--- src/rtl/pipeline_ingress_arbiter_if.sv ---
// ---------------------------------------------------------------------------
// pipeline_ingress_arbiter_if
//
// One AXI-Stream link as it is used around the Nanotube pipeline ingress
// arbiter. The same interface type carries both upstream requester streams
// and the stream towards pipeline port 0.
//
// Signals:
//   tdata  [DATA_W]  beat payload
//   tkeep  [KEEP_W]  byte enables (DATA_W/8)
//   tuser  [USER_W]  sideband; the low bits carry the packet length
//   tlast            last beat of a packet
//   tvalid           producer has a beat
//   tready           consumer accepts the beat
//
// Modports:
//   master - stream producer (drives payload and tvalid, samples tready)
//   slave  - stream consumer (samples payload and tvalid, drives tready)
// ---------------------------------------------------------------------------
interface pipeline_ingress_arbiter_if #(
    parameter int DATA_W = 512,
    parameter int KEEP_W = 64,
    parameter int USER_W = 48
);
    logic [DATA_W-1:0] tdata;
    logic [KEEP_W-1:0] tkeep;
    logic [USER_W-1:0] tuser;
    logic              tlast;
    logic              tvalid;
    logic              tready;

    modport master (
        output tdata, tkeep, tuser, tlast, tvalid,
        input  tready
    );

    modport slave (
        input  tdata, tkeep, tuser, tlast, tvalid,
        output tready
    );
endinterface

--- src/rtl/pipeline_ingress_arbiter.sv ---
// ---------------------------------------------------------------------------
// pipeline_ingress_arbiter
//
// Packet-atomic round-robin arbiter sharing the single Nanotube pipeline
// ingress port between two AXI-Stream requesters (for example a host queue
// and a MAC queue). Once a source is granted it keeps the port until its
// tlast handshake, so beats of different packets never interleave. The
// arbitration decision is registered, which costs one idle cycle between
// packets. The arbiter stores no data: the granted stream is muxed straight
// through and backpressure is forwarded to the granted source.
//
// Ports:
//   ap_clk    in   single clock, rising edge
//   ap_rst    in   synchronous active-high reset
//   s0        slave  requester 0 stream (s0_tdata..s0_tready)
//   s1        slave  requester 1 stream (s1_tdata..s1_tready)
//   m         master stream to pipeline port 0 (m_tdata..m_tready)
//   grant     out  one-hot active grant, 2'b00 when idle (bit0 = s0)
//   pkt_cnt0  out  wrapping count of packets completed from s0
//   pkt_cnt1  out  wrapping count of packets completed from s1
// ---------------------------------------------------------------------------
module pipeline_ingress_arbiter #(
    parameter int DATA_W = 512,
    parameter int KEEP_W = 64,
    parameter int USER_W = 48,
    parameter int CNT_W  = 32
) (
    input  logic                        ap_clk,
    input  logic                        ap_rst,
    pipeline_ingress_arbiter_if.slave   s0,
    pipeline_ingress_arbiter_if.slave   s1,
    pipeline_ingress_arbiter_if.master  m,
    output logic [1:0]                  grant,
    output logic [CNT_W-1:0]            pkt_cnt0,
    output logic [CNT_W-1:0]            pkt_cnt1
);

    typedef enum logic {
        IDLE,
        BUSY
    } state_t;

    state_t             state;
    state_t             state_n;
    logic [1:0]         grant_q;
    logic [1:0]         grant_n;
    // 0 = s0 completed the most recent packet, 1 = s1
    logic               last_grant;
    logic               last_grant_n;
    logic               inc0;
    logic               inc1;

    logic               sel0;
    logic               sel1;
    logic               hs;
    logic [DATA_W-1:0]  mux_tdata;
    logic [KEEP_W-1:0]  mux_tkeep;
    logic [USER_W-1:0]  mux_tuser;
    logic               mux_tlast;
    logic               mux_tvalid;
    logic               s0_ready;
    logic               s1_ready;

    // State register. last_grant resets to s1 so that s0 wins the first tie.
    always_ff @(posedge ap_clk) begin
        if (ap_rst) begin
            state      <= IDLE;
            grant_q    <= 2'b00;
            last_grant <= 1'b1;
            pkt_cnt0   <= '0;
            pkt_cnt1   <= '0;
        end else begin
            state      <= state_n;
            grant_q    <= grant_n;
            last_grant <= last_grant_n;
            if (inc0) begin
                pkt_cnt0 <= pkt_cnt0 + CNT_W'(1);
            end
            if (inc1) begin
                pkt_cnt1 <= pkt_cnt1 + CNT_W'(1);
            end
        end
    end

    // Next-state logic. The round-robin pointer only moves when a packet
    // completes, which is what makes continuous contention alternate.
    always_comb begin
        state_n      = state;
        grant_n      = grant_q;
        last_grant_n = last_grant;
        inc0         = 1'b0;
        inc1         = 1'b0;
        case (state)
            IDLE: begin
                if (s0.tvalid && s1.tvalid) begin
                    grant_n = last_grant ? 2'b01 : 2'b10;
                    state_n = BUSY;
                end else if (s0.tvalid) begin
                    grant_n = 2'b01;
                    state_n = BUSY;
                end else if (s1.tvalid) begin
                    grant_n = 2'b10;
                    state_n = BUSY;
                end
            end
            BUSY: begin
                if (hs && mux_tlast) begin
                    state_n      = IDLE;
                    grant_n      = 2'b00;
                    last_grant_n = grant_q[1];
                    inc0         = grant_q[0];
                    inc1         = grant_q[1];
                end
            end
            default: begin
                state_n = IDLE;
                grant_n = 2'b00;
            end
        endcase
    end

    // Output mux on the registered grant. Outputs are forced to zero while
    // idle so the pipeline never sees stale payload.
    always_comb begin
        sel0       = (state == BUSY) && grant_q[0];
        sel1       = (state == BUSY) && grant_q[1];
        mux_tdata  = '0;
        mux_tkeep  = '0;
        mux_tuser  = '0;
        mux_tlast  = 1'b0;
        mux_tvalid = 1'b0;
        if (sel0) begin
            mux_tdata  = s0.tdata;
            mux_tkeep  = s0.tkeep;
            mux_tuser  = s0.tuser;
            mux_tlast  = s0.tlast;
            mux_tvalid = s0.tvalid;
        end else if (sel1) begin
            mux_tdata  = s1.tdata;
            mux_tkeep  = s1.tkeep;
            mux_tuser  = s1.tuser;
            mux_tlast  = s1.tlast;
            mux_tvalid = s1.tvalid;
        end
        s0_ready = sel0 && m.tready;
        s1_ready = sel1 && m.tready;
        hs       = mux_tvalid && m.tready;
    end

    assign m.tdata   = mux_tdata;
    assign m.tkeep   = mux_tkeep;
    assign m.tuser   = mux_tuser;
    assign m.tlast   = mux_tlast;
    assign m.tvalid  = mux_tvalid;
    assign s0.tready = s0_ready;
    assign s1.tready = s1_ready;
    assign grant     = grant_q;

endmodule

--- src/flat_wrapper.sv ---
// flat-port wrapper written by rule: the top's interface ports become plain ports
module pipeline_ingress_arbiter_flat 
#(
    parameter int DATA_W = 512,
    parameter int KEEP_W = 64,
    parameter int USER_W = 48,
    parameter int CNT_W  = 32
)
  (ap_clk, ap_rst, grant, pkt_cnt0, pkt_cnt1, s0_tdata, s0_tkeep, s0_tuser, s0_tlast, s0_tvalid, s0_tready, s1_tdata, s1_tkeep, s1_tuser, s1_tlast, s1_tvalid, s1_tready, m_tdata, m_tkeep, m_tuser, m_tlast, m_tvalid, m_tready);
  pipeline_ingress_arbiter_if #(.DATA_W(DATA_W), .KEEP_W(KEEP_W), .USER_W(USER_W)) s0_i ();
  pipeline_ingress_arbiter_if #(.DATA_W(DATA_W), .KEEP_W(KEEP_W), .USER_W(USER_W)) s1_i ();
  pipeline_ingress_arbiter_if #(.DATA_W(DATA_W), .KEEP_W(KEEP_W), .USER_W(USER_W)) m_i ();
  input  logic ap_clk;
  input  logic ap_rst;
  output logic [1:0] grant;
  output logic [CNT_W-1:0] pkt_cnt0;
  output logic [CNT_W-1:0] pkt_cnt1;
  input wire logic [$bits(s0_i.tdata)-1:0] s0_tdata;
  input wire logic [$bits(s0_i.tkeep)-1:0] s0_tkeep;
  input wire logic [$bits(s0_i.tuser)-1:0] s0_tuser;
  input wire logic [$bits(s0_i.tlast)-1:0] s0_tlast;
  input wire logic [$bits(s0_i.tvalid)-1:0] s0_tvalid;
  output wire logic [$bits(s0_i.tready)-1:0] s0_tready;
  input wire logic [$bits(s1_i.tdata)-1:0] s1_tdata;
  input wire logic [$bits(s1_i.tkeep)-1:0] s1_tkeep;
  input wire logic [$bits(s1_i.tuser)-1:0] s1_tuser;
  input wire logic [$bits(s1_i.tlast)-1:0] s1_tlast;
  input wire logic [$bits(s1_i.tvalid)-1:0] s1_tvalid;
  output wire logic [$bits(s1_i.tready)-1:0] s1_tready;
  output wire logic [$bits(m_i.tdata)-1:0] m_tdata;
  output wire logic [$bits(m_i.tkeep)-1:0] m_tkeep;
  output wire logic [$bits(m_i.tuser)-1:0] m_tuser;
  output wire logic [$bits(m_i.tlast)-1:0] m_tlast;
  output wire logic [$bits(m_i.tvalid)-1:0] m_tvalid;
  input wire logic [$bits(m_i.tready)-1:0] m_tready;
  assign s0_i.tdata = s0_tdata;
  assign s0_i.tkeep = s0_tkeep;
  assign s0_i.tuser = s0_tuser;
  assign s0_i.tlast = s0_tlast;
  assign s0_i.tvalid = s0_tvalid;
  assign s0_tready = s0_i.tready;
  assign s1_i.tdata = s1_tdata;
  assign s1_i.tkeep = s1_tkeep;
  assign s1_i.tuser = s1_tuser;
  assign s1_i.tlast = s1_tlast;
  assign s1_i.tvalid = s1_tvalid;
  assign s1_tready = s1_i.tready;
  assign m_tdata = m_i.tdata;
  assign m_tkeep = m_i.tkeep;
  assign m_tuser = m_i.tuser;
  assign m_tlast = m_i.tlast;
  assign m_tvalid = m_i.tvalid;
  assign m_i.tready = m_tready;
  pipeline_ingress_arbiter #(.DATA_W(DATA_W), .KEEP_W(KEEP_W), .USER_W(USER_W), .CNT_W(CNT_W)) u_core (.ap_clk(ap_clk), .ap_rst(ap_rst), .s0(s0_i), .s1(s1_i), .m(m_i), .grant(grant), .pkt_cnt0(pkt_cnt0), .pkt_cnt1(pkt_cnt1));
endmodule
--- config.mk ---
export PLATFORM = asap7
export DESIGN_NAME = pipeline_ingress_arbiter_flat
export DESIGN_NICKNAME = d
export VERILOG_FILES = /design/src/rtl/pipeline_ingress_arbiter_if.sv /design/src/rtl/pipeline_ingress_arbiter.sv /design/src/flat_wrapper.sv
export SDC_FILE = /design/constraint.sdc
export NUM_CORES = 1
export LEC_CHECK = 0
export BUFFER_PORTS_ARGS = -buffer_cell BUFx3_ASAP7_75t_R
export CAP_MARGIN = 20
export CORE_AREA = 3 3 63.4 63.6
export CORNER = TC
export DETAILED_ROUTE_END_ITERATION = 10
export DIE_AREA = 0 0 66.4 66.6
export HOLD_SLACK_MARGIN = 15.0
export PLACE_DENSITY = 0.3
export SETUP_SLACK_MARGIN = 10.0
export SLEW_MARGIN = 20
export SYNTH_ARGS = -nofsm -noshare
export SYNTH_HDL_FRONTEND = slang
export SYNTH_SLANG_ARGS = --single-unit
--- constraint.sdc ---
# times in ps, capacitances in fF
create_clock -name ap_clk -period 650 [get_ports ap_clk]
set_input_delay 97.5 -clock ap_clk [delete_from_list [all_inputs] [get_ports ap_clk]]
set_output_delay 97.5 -clock ap_clk [all_outputs]
set_load 2 [all_outputs]
# Yosys cells after proc, flatten, opt, wreduce, memory -nomap -nowiden
# Cells that the tools add are included.
# word_totals
regBits,68
latchBits,0
ram_bits,0
mem_bits_ro,0
in_bits,1255
output_inout_bits,694
word_cells,44
n_memories,0
# op_classes
n_addsub,2
n_mul,0
n_div,0
n_lt_le_gt_ge,0
eq_ne,2
shifts,0
muxes,25
bitwise,1
reduce_logical,9
# op_table
op,n
$mux W512,2
$mux W64,2
$mux W48,2
$add A32 B1 Y32 const B,2
$mux W1,12
$mux W2,5
$logic_and A1 B1 Y1,7
$ne A4 B3 Y1 const B,1
$pmux W2 S2,1
$reduce_and A2 Y1,2
$ne A2 B2 Y1 const B,1
$pmux W1 S2,1
$not A1 Y1,1

# Longest topological paths before layout
# Gate-level depths: netlist of run 1.
# logic_depth
ltp_word,7
mapped_depth,9
ltp_nobuf,6

# Worst setup path after synthesis of run 1
# No wires, ideal clock.
# synth_timing
path_kind,input to register
from,input port s0_tvalid
to,register u_core.pkt_cnt0[19]
setup_time_ps,17.2
arrival_ps,325.7
t_required_ps,632.8
path_slack_ps,307.1
path_stages,7
path_buffers,1
cell_sequence,INVx1 OR4x2 BUFx2 OR4x1 OR4x1 XNOR2x2 AND2x2
# synth_via
elab_chain_len,5
# synth_rtl
element,line,source
start: declaration,flat_wrapper.sv:22,input wire logic [$bits(s0_i.tvalid)-1:0] s0_tvalid;
$mux W1,pipeline_ingress_arbiter.sv:132,if (sel0) begin
$logic_and A1 B1 Y1,pipeline_ingress_arbiter.sv:147,hs = mux_tvalid && m.tready;
$logic_and A1 B1 Y1,pipeline_ingress_arbiter.sv:107,if (hs && mux_tlast) begin
$mux W1,pipeline_ingress_arbiter.sv:107,
$mux W1,pipeline_ingress_arbiter.sv:93,case (state)
end signal: assignment,pipeline_ingress_arbiter.sv:77,pkt_cnt0 <= pkt_cnt0 + CNT_W'(1);
end: declaration,pipeline_ingress_arbiter.sv:34,"output logic [CNT_W-1:0] pkt_cnt0,"
# Every way passes these cells.
# A chain may end at the register's enable or synchronous reset.

# Worst setup path in the final report of run 1
# layout_timing
from,register u_core.state
to,output port m_tdata[246]
# layout_via
elab_chain_len,3
word_cells_on_any_way,4
cone_classes,mux (2); reduce/logical (2)
# layout_rtl
element,line,source
start: declaration,pipeline_ingress_arbiter.sv:43,state_t state;
start signal: assignment,pipeline_ingress_arbiter.sv:73,state <= state_n;
$logic_and A1 B1 Y1,pipeline_ingress_arbiter.sv:126,sel1 = (state == BUSY) && grant_q[1];
$mux W512,pipeline_ingress_arbiter.sv:138,end else if (sel1) begin
$mux W512 (*),pipeline_ingress_arbiter.sv:132,
end: declaration,flat_wrapper.sv:30,output wire logic [$bits(m_i.tdata)-1:0] m_tdata;
# Every way passes the cells marked *; elsewhere a longest branch is shown, timed or not.

==> impl_metrics.yaml, run 1 <==
floorplanning:
  rows: 223
  dieArea_mm2: 0.00442
  die_h_um: 66.6
  die_x_um: 66.4
  core_area_mm2: 0.00364
  ioPinCount: 1949
  start_util_pct: 3.93
routing:
  viasPerCell: 8.48
  drt_first_pass_iters: 6
  drc: 0
  drt_wl_total_um: 42500
  first_iter_violations: 1006
  num_vias: 31600
  drtAntennaViolNets: 0
  wl_per_cell_um: 11.4
timing:
  relSlewSlack_pct: 20.3
  setup_tns_ps: 0
  finalClockSkew_ps: 7.39
  period_needed_ps: 628
  finalCritPeriodShare_pct: 96.6
  grt_setup_unrepaired: "false"
  hold_viol: 0
  fin_ws_ps: 21.8
  fmax_ghz: 1.59
  worst_pin_slew_ps: 255
  report.final.slew_viol_count: 0
  setup_viol: 0
critical_path:
  cp_data_required_time_ps: 553
  cp-end-kind: "output pin"
  arrival_ps: 531
  crit_chain: "NOR2x1, BUFx10, BUFx6f, BUFx24, BUFx24, AO32x1, BUFx3"
  cp_max_fo: 77
  criticalPathCategory: "register to output pin"
  cpMaxStageDelayCell: "DFFHQNx1"
  path_common_cell: "BUFx24"
  crit_path_max_incr_delay_ps: 82
  startpoint_type: "register"
place:
  post-place-ws_ps: 142
  gp_congestion: 0.749
  placed_cell_area_um2: 322
  dpl.hpwl_um: 40100
  port_buffers: 1948
synth:
  synth_top_area_cell: "AO32x1"
  syn_nets: 2535
  yosysMostFrequentCell: "AO32x1"
  synth_top_cells_by_area: "AO32x1 (51%), DFFHQNx1 (14%), BUFx2 (11%), OR3x1 (2.9%), INVx1 (2.3%)"
  synth_common_cells: "AO32x1 (626), BUFx2 (223), INVx1 (74), DFFHQNx1 (68), OR3x1 (47)"
  ys_types: 31
  synthesis.area_um2: 143
  synth_top_flop_cell: "DFFHQNx1"
  ys_warn_count: 1
  synth_top_area_share_pct: 51.1
  ys_ff_latch: 68
  async_flop_share_pct: 0
  netlist_instances: 1280
  avgSynthCellArea_um2: 0.112
  ys_seq_area_share_pct: 13.9
power:
  p_leak_nw: 392
  power_density_mw_per_mm2: 2350
  irDropWorstVdd_uv: 1540
worst_hold_path:
  hold_class: "register to register"
global_routing:
  overflow: 0
  grt_pass1_wl_um: 47400
  grt_pass1_vias: 25500
  grt_max_degree: 119
  grt_util_all_layers_pct: 10.9
status:
  status: "finished clean"
cts:
  numClockSinks: 68
  post-cts-setup-buffer-count: 0
  clk_latency_ps: 58
  cts.clk_slew.worst_paths_ps: 18
  numCtsBuffers: 9
  cts_root_buf: "BUFx16f"
  ctsHoldBuffers: 0
  cts_max_path_buffers: 2
  cts_tree: "done"
  cts_resized: 0
  ctsHtreeMaxLevel: 3
layout:
  n_antenna_cell: 0
  stdcell_area_um2: 329
  fillers: 14200
  syn2layout_area_growth_pct: 130
  drive_gt1_share_pct: 68.4
  nets: 4308
run:
  maxCapViolCount: 0
## power by group
part | leakage, nW | switching, W | internal (W)
sequential | 15.0 | 0.000000645 | 0.000125
combinational | 370 | 0.000204 | 0.000238
clock | 6.70 | 0.0000738 | 0.000131
total | 392 | 0.000278 | 0.000494
## sequential cells by signal (all words and copies together) (netlist names)
| register | count |
|---|---|
| u_core.pkt_cnt0 | 32 |
| u_core.pkt_cnt1 | 32 |
| u_core.grant | 2 |
| u_core.last_grant | 1 |
| u_core.state | 1 |
## final cells by class
type                       count  area [um^2]  share of cell area, %
sequential                    68         19.9                   6.04
clock buffer                  11         3.76                   1.14
inverter                      74         3.25                  0.988
tap                          671         19.6                   5.95
multi-input combinational    911          103                   31.3
timing repair buffer        1989          179                   54.3
clock inverter                 5        0.948                  0.288
## kinds of logic (layout without fill, tap and decap cells)
kind of cell	after synthesis	after routing	synth area share, %
and+or+nand+nor	207	207	13.9
buffers and inverters	301	2079	14.0
DFF	68	68	13.9
xor gates and xnor gates	22	22	2.49
AOI/OAI and AO/OA	682	682	55.7
## layer usage
layer / GRT usage [%] / up-vias / wire length (um)
M4: 15.2 / 1350 / 11100
M3: 15.5 / 4300 / 13900
M7: 0 / - / 1
M5: 7.73 / 60 / 5420
M6: 0 / 16 / 30
M2: 17.0 / 16700 / 12000
M1: - / 9242 / -
## final timing paths
check	from	endpoint	slack [ps]	depth (start not counted)
worst min register to register	u_core.pkt_cnt1[27]	u_core.pkt_cnt1[27]	59	1
worst min-delay path	u_core.pkt_cnt1[27]	u_core.pkt_cnt1[27]	59	1
worst max register to register	u_core.grant[0]	u_core.pkt_cnt0[17]	204	7
worst max-delay path	u_core.state	m_tdata[246]	22	7
## placed cells by master (no fill, tap or decap), drive strengths merged
master   instances
OA21             7
AND3            33
AND4             5
AO21             9
AND2            27
AOI21            7
BUF           2000
CKINVDC          2
DFFHQN          68
OR2             15
XNOR2           22
NOR3             8
AOI211           1
OR4             26
AND5             2
NOR2            11
AO32           626
AO31             1
NAND2           13
OA31             2
OAI21           24
OA211            5
OR3             48
OR5             19
INV             77
## critical path, delay by kind of cell, from the launching register on
kind / cells / cell delay, ps
DFF: 1 / 82
buffers and inverters: 5 / 196
AOI/OAI and AO/OA: 1 / 49
and+or+nand+nor: 1 / 36
## stage by stage
| stage | power, W | std cells | utilization (%) | hold WS (ps) |
|---|---|---|---|---|
| final | 0.000773 | 3729 | 9.05 | 59.0 |
| after global routing | 0.000794 | 3729 | 9.05 | 63.1 |
| after CTS | 0.000774 | 3724 | 9.00 | 59.8 |
| after detailed placement | 0.000569 | 3708 | 8.87 | 58.6 |
| after global placement | 0.000567 | 3702 | 8.80 | 58.1 |
| after floorplan | 0.000249 | 1280 | - | 54.6 |
(Power assumes the default switching activity.)
==> inputs of run 2 (changes only) <==
--- a/config.mk
+++ b/config.mk
@@ -9,6 +9,7 @@
 export CAP_MARGIN = 20
 export CORE_AREA = 3 3 63.4 63.6
 export CORNER = TC
+export CTS_BUF_LIST = BUFx16f_ASAP7_75t_R
 export DETAILED_ROUTE_END_ITERATION = 10
 export DIE_AREA = 0 0 66.4 66.6
 export HOLD_SLACK_MARGIN = 15.0
==> run 2 against run 1 <==
Compared with the run above: flip-flop and latch count stayed put; die area stayed put; first-iteration DRC count stayed put; count of clock-buffer cells in the layout stayed put; clock power is 5% lower; hold slack stayed put; power is 1.3% lower; sequential power hardly changed; final cell count stayed put; largest cell class unchanged.
==> impl_metrics.yaml, run 2 (synthesis results as in run 1) <==
cts:
  clk_latency_ps: 58
  cts_root_buf: "BUFx16f"
  ctsHoldBuffers: 0
  ctsHtreeMaxLevel: 3
  numCtsBuffers: 9
  cts.clk_slew.worst_paths_ps: 18
  numClockSinks: 68
  post-cts-setup-buffer-count: 0
  cts_tree: "done"
  cts_resized: 0
  cts_max_path_buffers: 2
place:
  port_buffers: 1948
  post-place-ws_ps: 142
  gp_congestion: 0.749
  dpl.hpwl_um: 40100
floorplanning:
  ioPinCount: 1949
  die_h_um: 66.6
  start_util_pct: 3.93
  core_area_mm2: 0.00364
  dieArea_mm2: 0.00442
  rows: 223
  die_x_um: 66.4
worst_hold_path:
  holdPathEnd: "u_core.pkt_cnt1[27]"
  min_path_cells: 1
  hold_class: "register to register"
  hp-start: "u_core.pkt_cnt1[27]"
power:
  power_density_mw_per_mm2: 2320
  irDropWorstVdd_uv: 1540
  p_leak_nw: 392
timing:
  hold_ws_ps: 59.0
  report.final.slew_viol_count: 0
  period_needed_ps: 628
  setup_tns_ps: 0
  worst_pin_slew_ps: 255
  grt_setup_unrepaired: "false"
  setup_viol: 0
  relSlewSlack_pct: 20.3
  hold_viol: 0
  finalCritPeriodShare_pct: 96.6
  fmax_ghz: 1.59
  fin_ws_ps: 21.8
  finalClockSkew_ps: 7.39
status:
  status: "finished clean"
layout:
  drive_gt1_share_pct: 68.4
  final_common_cell: "BUFx3"
  syn2layout_area_growth_pct: 130
  final_cell_mix: "BUFx3 (1,962), AO32x1 (626), INVx1 (73), DFFHQNx1 (67), OR3x1 (47)"
  nets: 4308
  n_antenna_cell: 0
global_routing:
  grt_max_degree: 119
  grt_pass1_vias: 25500
  grt_pass1_wl_um: 47400
  overflow: 0
  grt_util_all_layers_pct: 10.9
critical_path:
  rr_worst_depth: 7
  startpoint_type: "register"
  regToRegSetupSlack_ps: 204
  crit-reg2reg-launch: "u_core.grant[0]"
  criticalPathCategory: "register to output pin"
  cp_max_fo: 77
  cp-end-kind: "output pin"
  r2r_end: "u_core.pkt_cnt0[17]"
  cp_data_required_time_ps: 553
  arrival_ps: 531
routing:
  drtAntennaViolNets: 0
  first_iter_violations: 1006
  drc: 0
  viasPerCell: 8.48
  drt_wl_total_um: 42500
  wl_per_cell_um: 11.4
  num_vias: 31600
  drt_first_pass_iters: 6
run:
  maxCapViolCount: 0
## run 2: changes by cell type in the layout (fill, tap and decap cells not counted)
cell / previous run / this run
BUFx16f: 9 / 11
BUFx24: 11 / 9
## run 2: worst max-delay path, cell delays in order, from the launching register on
cell      delay, ps
DFFHQNx1         82
NOR2x1           36
BUFx10           37
BUFx6f           43
BUFx24           27
BUFx24           66
AO32x1           49
BUFx3            23
## run 2: cell type report
cell class	count	area (um^2)
clock buffer	11	3.53
clock inverter	5	0.948
fill	14200	3310
inverter	74	3.25
multi-input combinational	911	103
sequential	68	19.9
tap	671	19.6
timing repair buffer	1989	179
## run 2: per-layer routing
layer	vias to the layer above	wire (um)	global-route usage, %	share of wire (%)
M7	-	1	0	0.0024
M6	16	30	0	0.071
M5	60	5420	7.73	13
M4	1350	11100	15.2	26
M3	4300	13900	15.5	33
M2	16700	12000	17.0	28
M1	9242	-	-	-
## run 2: worst max path at each step
stage	cells past startpoint	to	start	slack [ps]
finish	7	m_tdata[246]	u_core.state	22
global route	7	m_tdata[225]	u_core.state	15
CTS	7	m_tdata[240]	u_core.state	80
detailed placement	7	m_tdata[240]	u_core.grant[0]	142
global placement	5	m_tdata[297]	u_core.grant[0]	142
floorplan	7	u_core.pkt_cnt0[19]	s0_tvalid	307
## run 2: through the flow
stage / power [W] / util [%] / instances / cell area, um^2
floorplan: 0.000249 / - / 1280 / 143
global placement: 0.000567 / 8.80 / 3702 / 320
detailed placement: 0.000569 / 8.87 / 3708 / 322
CTS: 0.000764 / 9.00 / 3724 / 327
global route: 0.000784 / 9.05 / 3729 / 329
finish: 0.000763 / 9.05 / 3729 / 329
## run 2: where the power goes
part,switching [W],internal (W),leakage (nW)
logic,0.000204,0.000238,370
clock network,0.0000738,0.000121,6.30
registers,0.000000645,0.000125,15.0
total,0.000278,0.000484,392
==> inputs of run 3 (changes only) <==
--- a/config.mk
+++ b/config.mk
@@ -13,6 +13,7 @@
 export DETAILED_ROUTE_END_ITERATION = 10
 export DIE_AREA = 0 0 66.4 66.6
 export HOLD_SLACK_MARGIN = 15.0
+export MAX_ROUTING_LAYER = M5
 export PLACE_DENSITY = 0.3
 export SETUP_SLACK_MARGIN = 10.0
 export SLEW_MARGIN = 20
==> run 3 against run 2 <==
Compared with the run above: final cell count about the same; flip-flop and latch count unchanged; combinational power about the same; highest routed layer is now M5; utilization about the same; sequential share of layout area about the same; via count down 0.42%.
==> impl_metrics.yaml, run 3 (synthesis results as in run 1) <==
timing:
  worst_pin_slew_ps: 292
  hold_ws_ps: 57.9
  finalCritPeriodShare_pct: 92.8
  setup_viol: 0
  hold_viol: 0
  grt_setup_unrepaired: "false"
  setup_tns_ps: 0
  relSlewSlack_pct: 8.70
  period_needed_ps: 603
  finalClockSkew_ps: 6.41
  report.final.slew_viol_count: 0
  fmax_ghz: 1.66
layout:
  drive_gt1_share_pct: 68.4
  final_common_cell: "BUFx3"
  n_antenna_cell: 0
  syn2layout_area_growth_pct: 129
  nets: 4310
  final_cell_mix: "BUFx3 (1,969), AO32x1 (626), INVx1 (73), DFFHQNx1 (67), OR3x1 (47)"
cts:
  post-cts-setup-buffer-count: 0
  ctsHoldBuffers: 0
  cts_max_path_buffers: 2
  cts_root_buf: "BUFx16f"
  numCtsBuffers: 9
  cts.clk_slew.worst_paths_ps: 14
  ctsHtreeMaxLevel: 3
  cts_resized: 0
  clk_latency_ps: 53
  numClockSinks: 68
  cts_tree: "done"
critical_path:
  rr_worst_depth: 6
  r2r_end: "u_core.pkt_cnt0[25]"
  cp_top_family: "buffers and inverters"
  regToRegSetupSlack_ps: 225
  arrival_ps: 506
  startpoint_type: "register"
  crit_path_max_incr_delay_ps: 81
  cp_max_fo: 125
  critPathBufInv: 4
  cp-end-kind: "output pin"
  crit-reg2reg-launch: "u_core.grant[0]"
  crit_chain: "NOR2x1, BUFx6f, BUFx10, BUFx24, AO32x1, BUFx3"
  criticalPathCategory: "register to output pin"
  cp_data_required_time_ps: 553
  cpMaxStageDelayCell: "DFFHQNx1"
worst_hold_path:
  hp-start: "u_core.pkt_cnt1[27]"
  min_path_cells: 1
  holdPathEnd: "u_core.pkt_cnt1[27]"
  hold_class: "register to register"
place:
  gp_congestion: 0.874
  dpl.hpwl_um: 40200
  port_buffers: 1948
floorplanning:
  start_util_pct: 3.93
  die_h_um: 66.6
  rows: 223
  ioPinCount: 1949
  dieArea_mm2: 0.00442
  die_x_um: 66.4
  core_area_mm2: 0.00364
routing:
  wl_per_cell_um: 11.4
  viasPerCell: 8.44
  num_vias: 31500
  first_iter_violations: 1140
  drc: 0
  drt_first_pass_iters: 5
  drtAntennaViolNets: 0
  drt_wl_total_um: 42500
power:
  irDropWorstVdd_uv: 1750
  power_density_mw_per_mm2: 2290
  p_leak_nw: 387
global_routing:
  grt_pass1_vias: 25600
  grt_pass1_wl_um: 47700
  grt_max_degree: 143
  grt_util_all_layers_pct: 14.2
  overflow: 0
status:
  status: "finished clean"
run:
  maxCapViolCount: 0
==> run 3: cell count changes in the layout (fill, tap and decap cells not counted), sizes merged <==
cell	previous run	this run
INV	77	78
BUF	2000	2001
==> run 3: worst max path at each step <==
stage	to	from	depth (start not counted)	slack (ps)
final	m_tdata[279]	u_core.state	6	47
after global routing	m_tdata[504]	u_core.state	6	65
after CTS	m_tdata[252]	u_core.state	5	106
after detailed placement	m_tdata[252]	u_core.state	5	173
after global placement	m_tdata[244]	u_core.state	5	181
after floorplan	u_core.pkt_cnt0[19]	s0_tvalid	7	307
==> run 3: area by class of cell <==
class | count | area, um^2
fillers | 14200 | 3310
repair buffers | 1991 | 177
multi-input cells | 911 | 103
flip-flops and latches | 68 | 19.9
well taps | 671 | 19.6
inverters | 74 | 3.25
clock buffers | 10 | 3.21
clock inverters | 6 | 1.04
==> run 3: per-stage QoR <==
stage,cells,setup slack (ps),area (um^2),power [W],utilization [%]
floorplan,1280,307,143,0.000249,-
finish,3731,46.6,327,0.000750,9.00
detailed placement,3709,173,321,0.000567,8.82
CTS,3725,106,325,0.000752,8.93
global placement,3709,181,321,0.000568,8.82
global route,3731,65.5,327,0.000773,9.00
==> run 3: power breakdown <==
part | switching [W] | total (W) | internal (W)
sequential | 0.000000642 | 0.000126 | 0.000125
combinational | 0.000204 | 0.000439 | 0.000235
clock | 0.0000734 | 0.000185 | 0.000111
==> run 3: layer usage <==
layer	vias to the layer above	wire (um)	GRT usage, %
M2	17000	14000	19.7
M5	0	5270	7.58
M1	9245	-	-
M3	3955	14500	16.1
M4	1271	8790	11.8
M7	-	0	-
M6	0	0	-
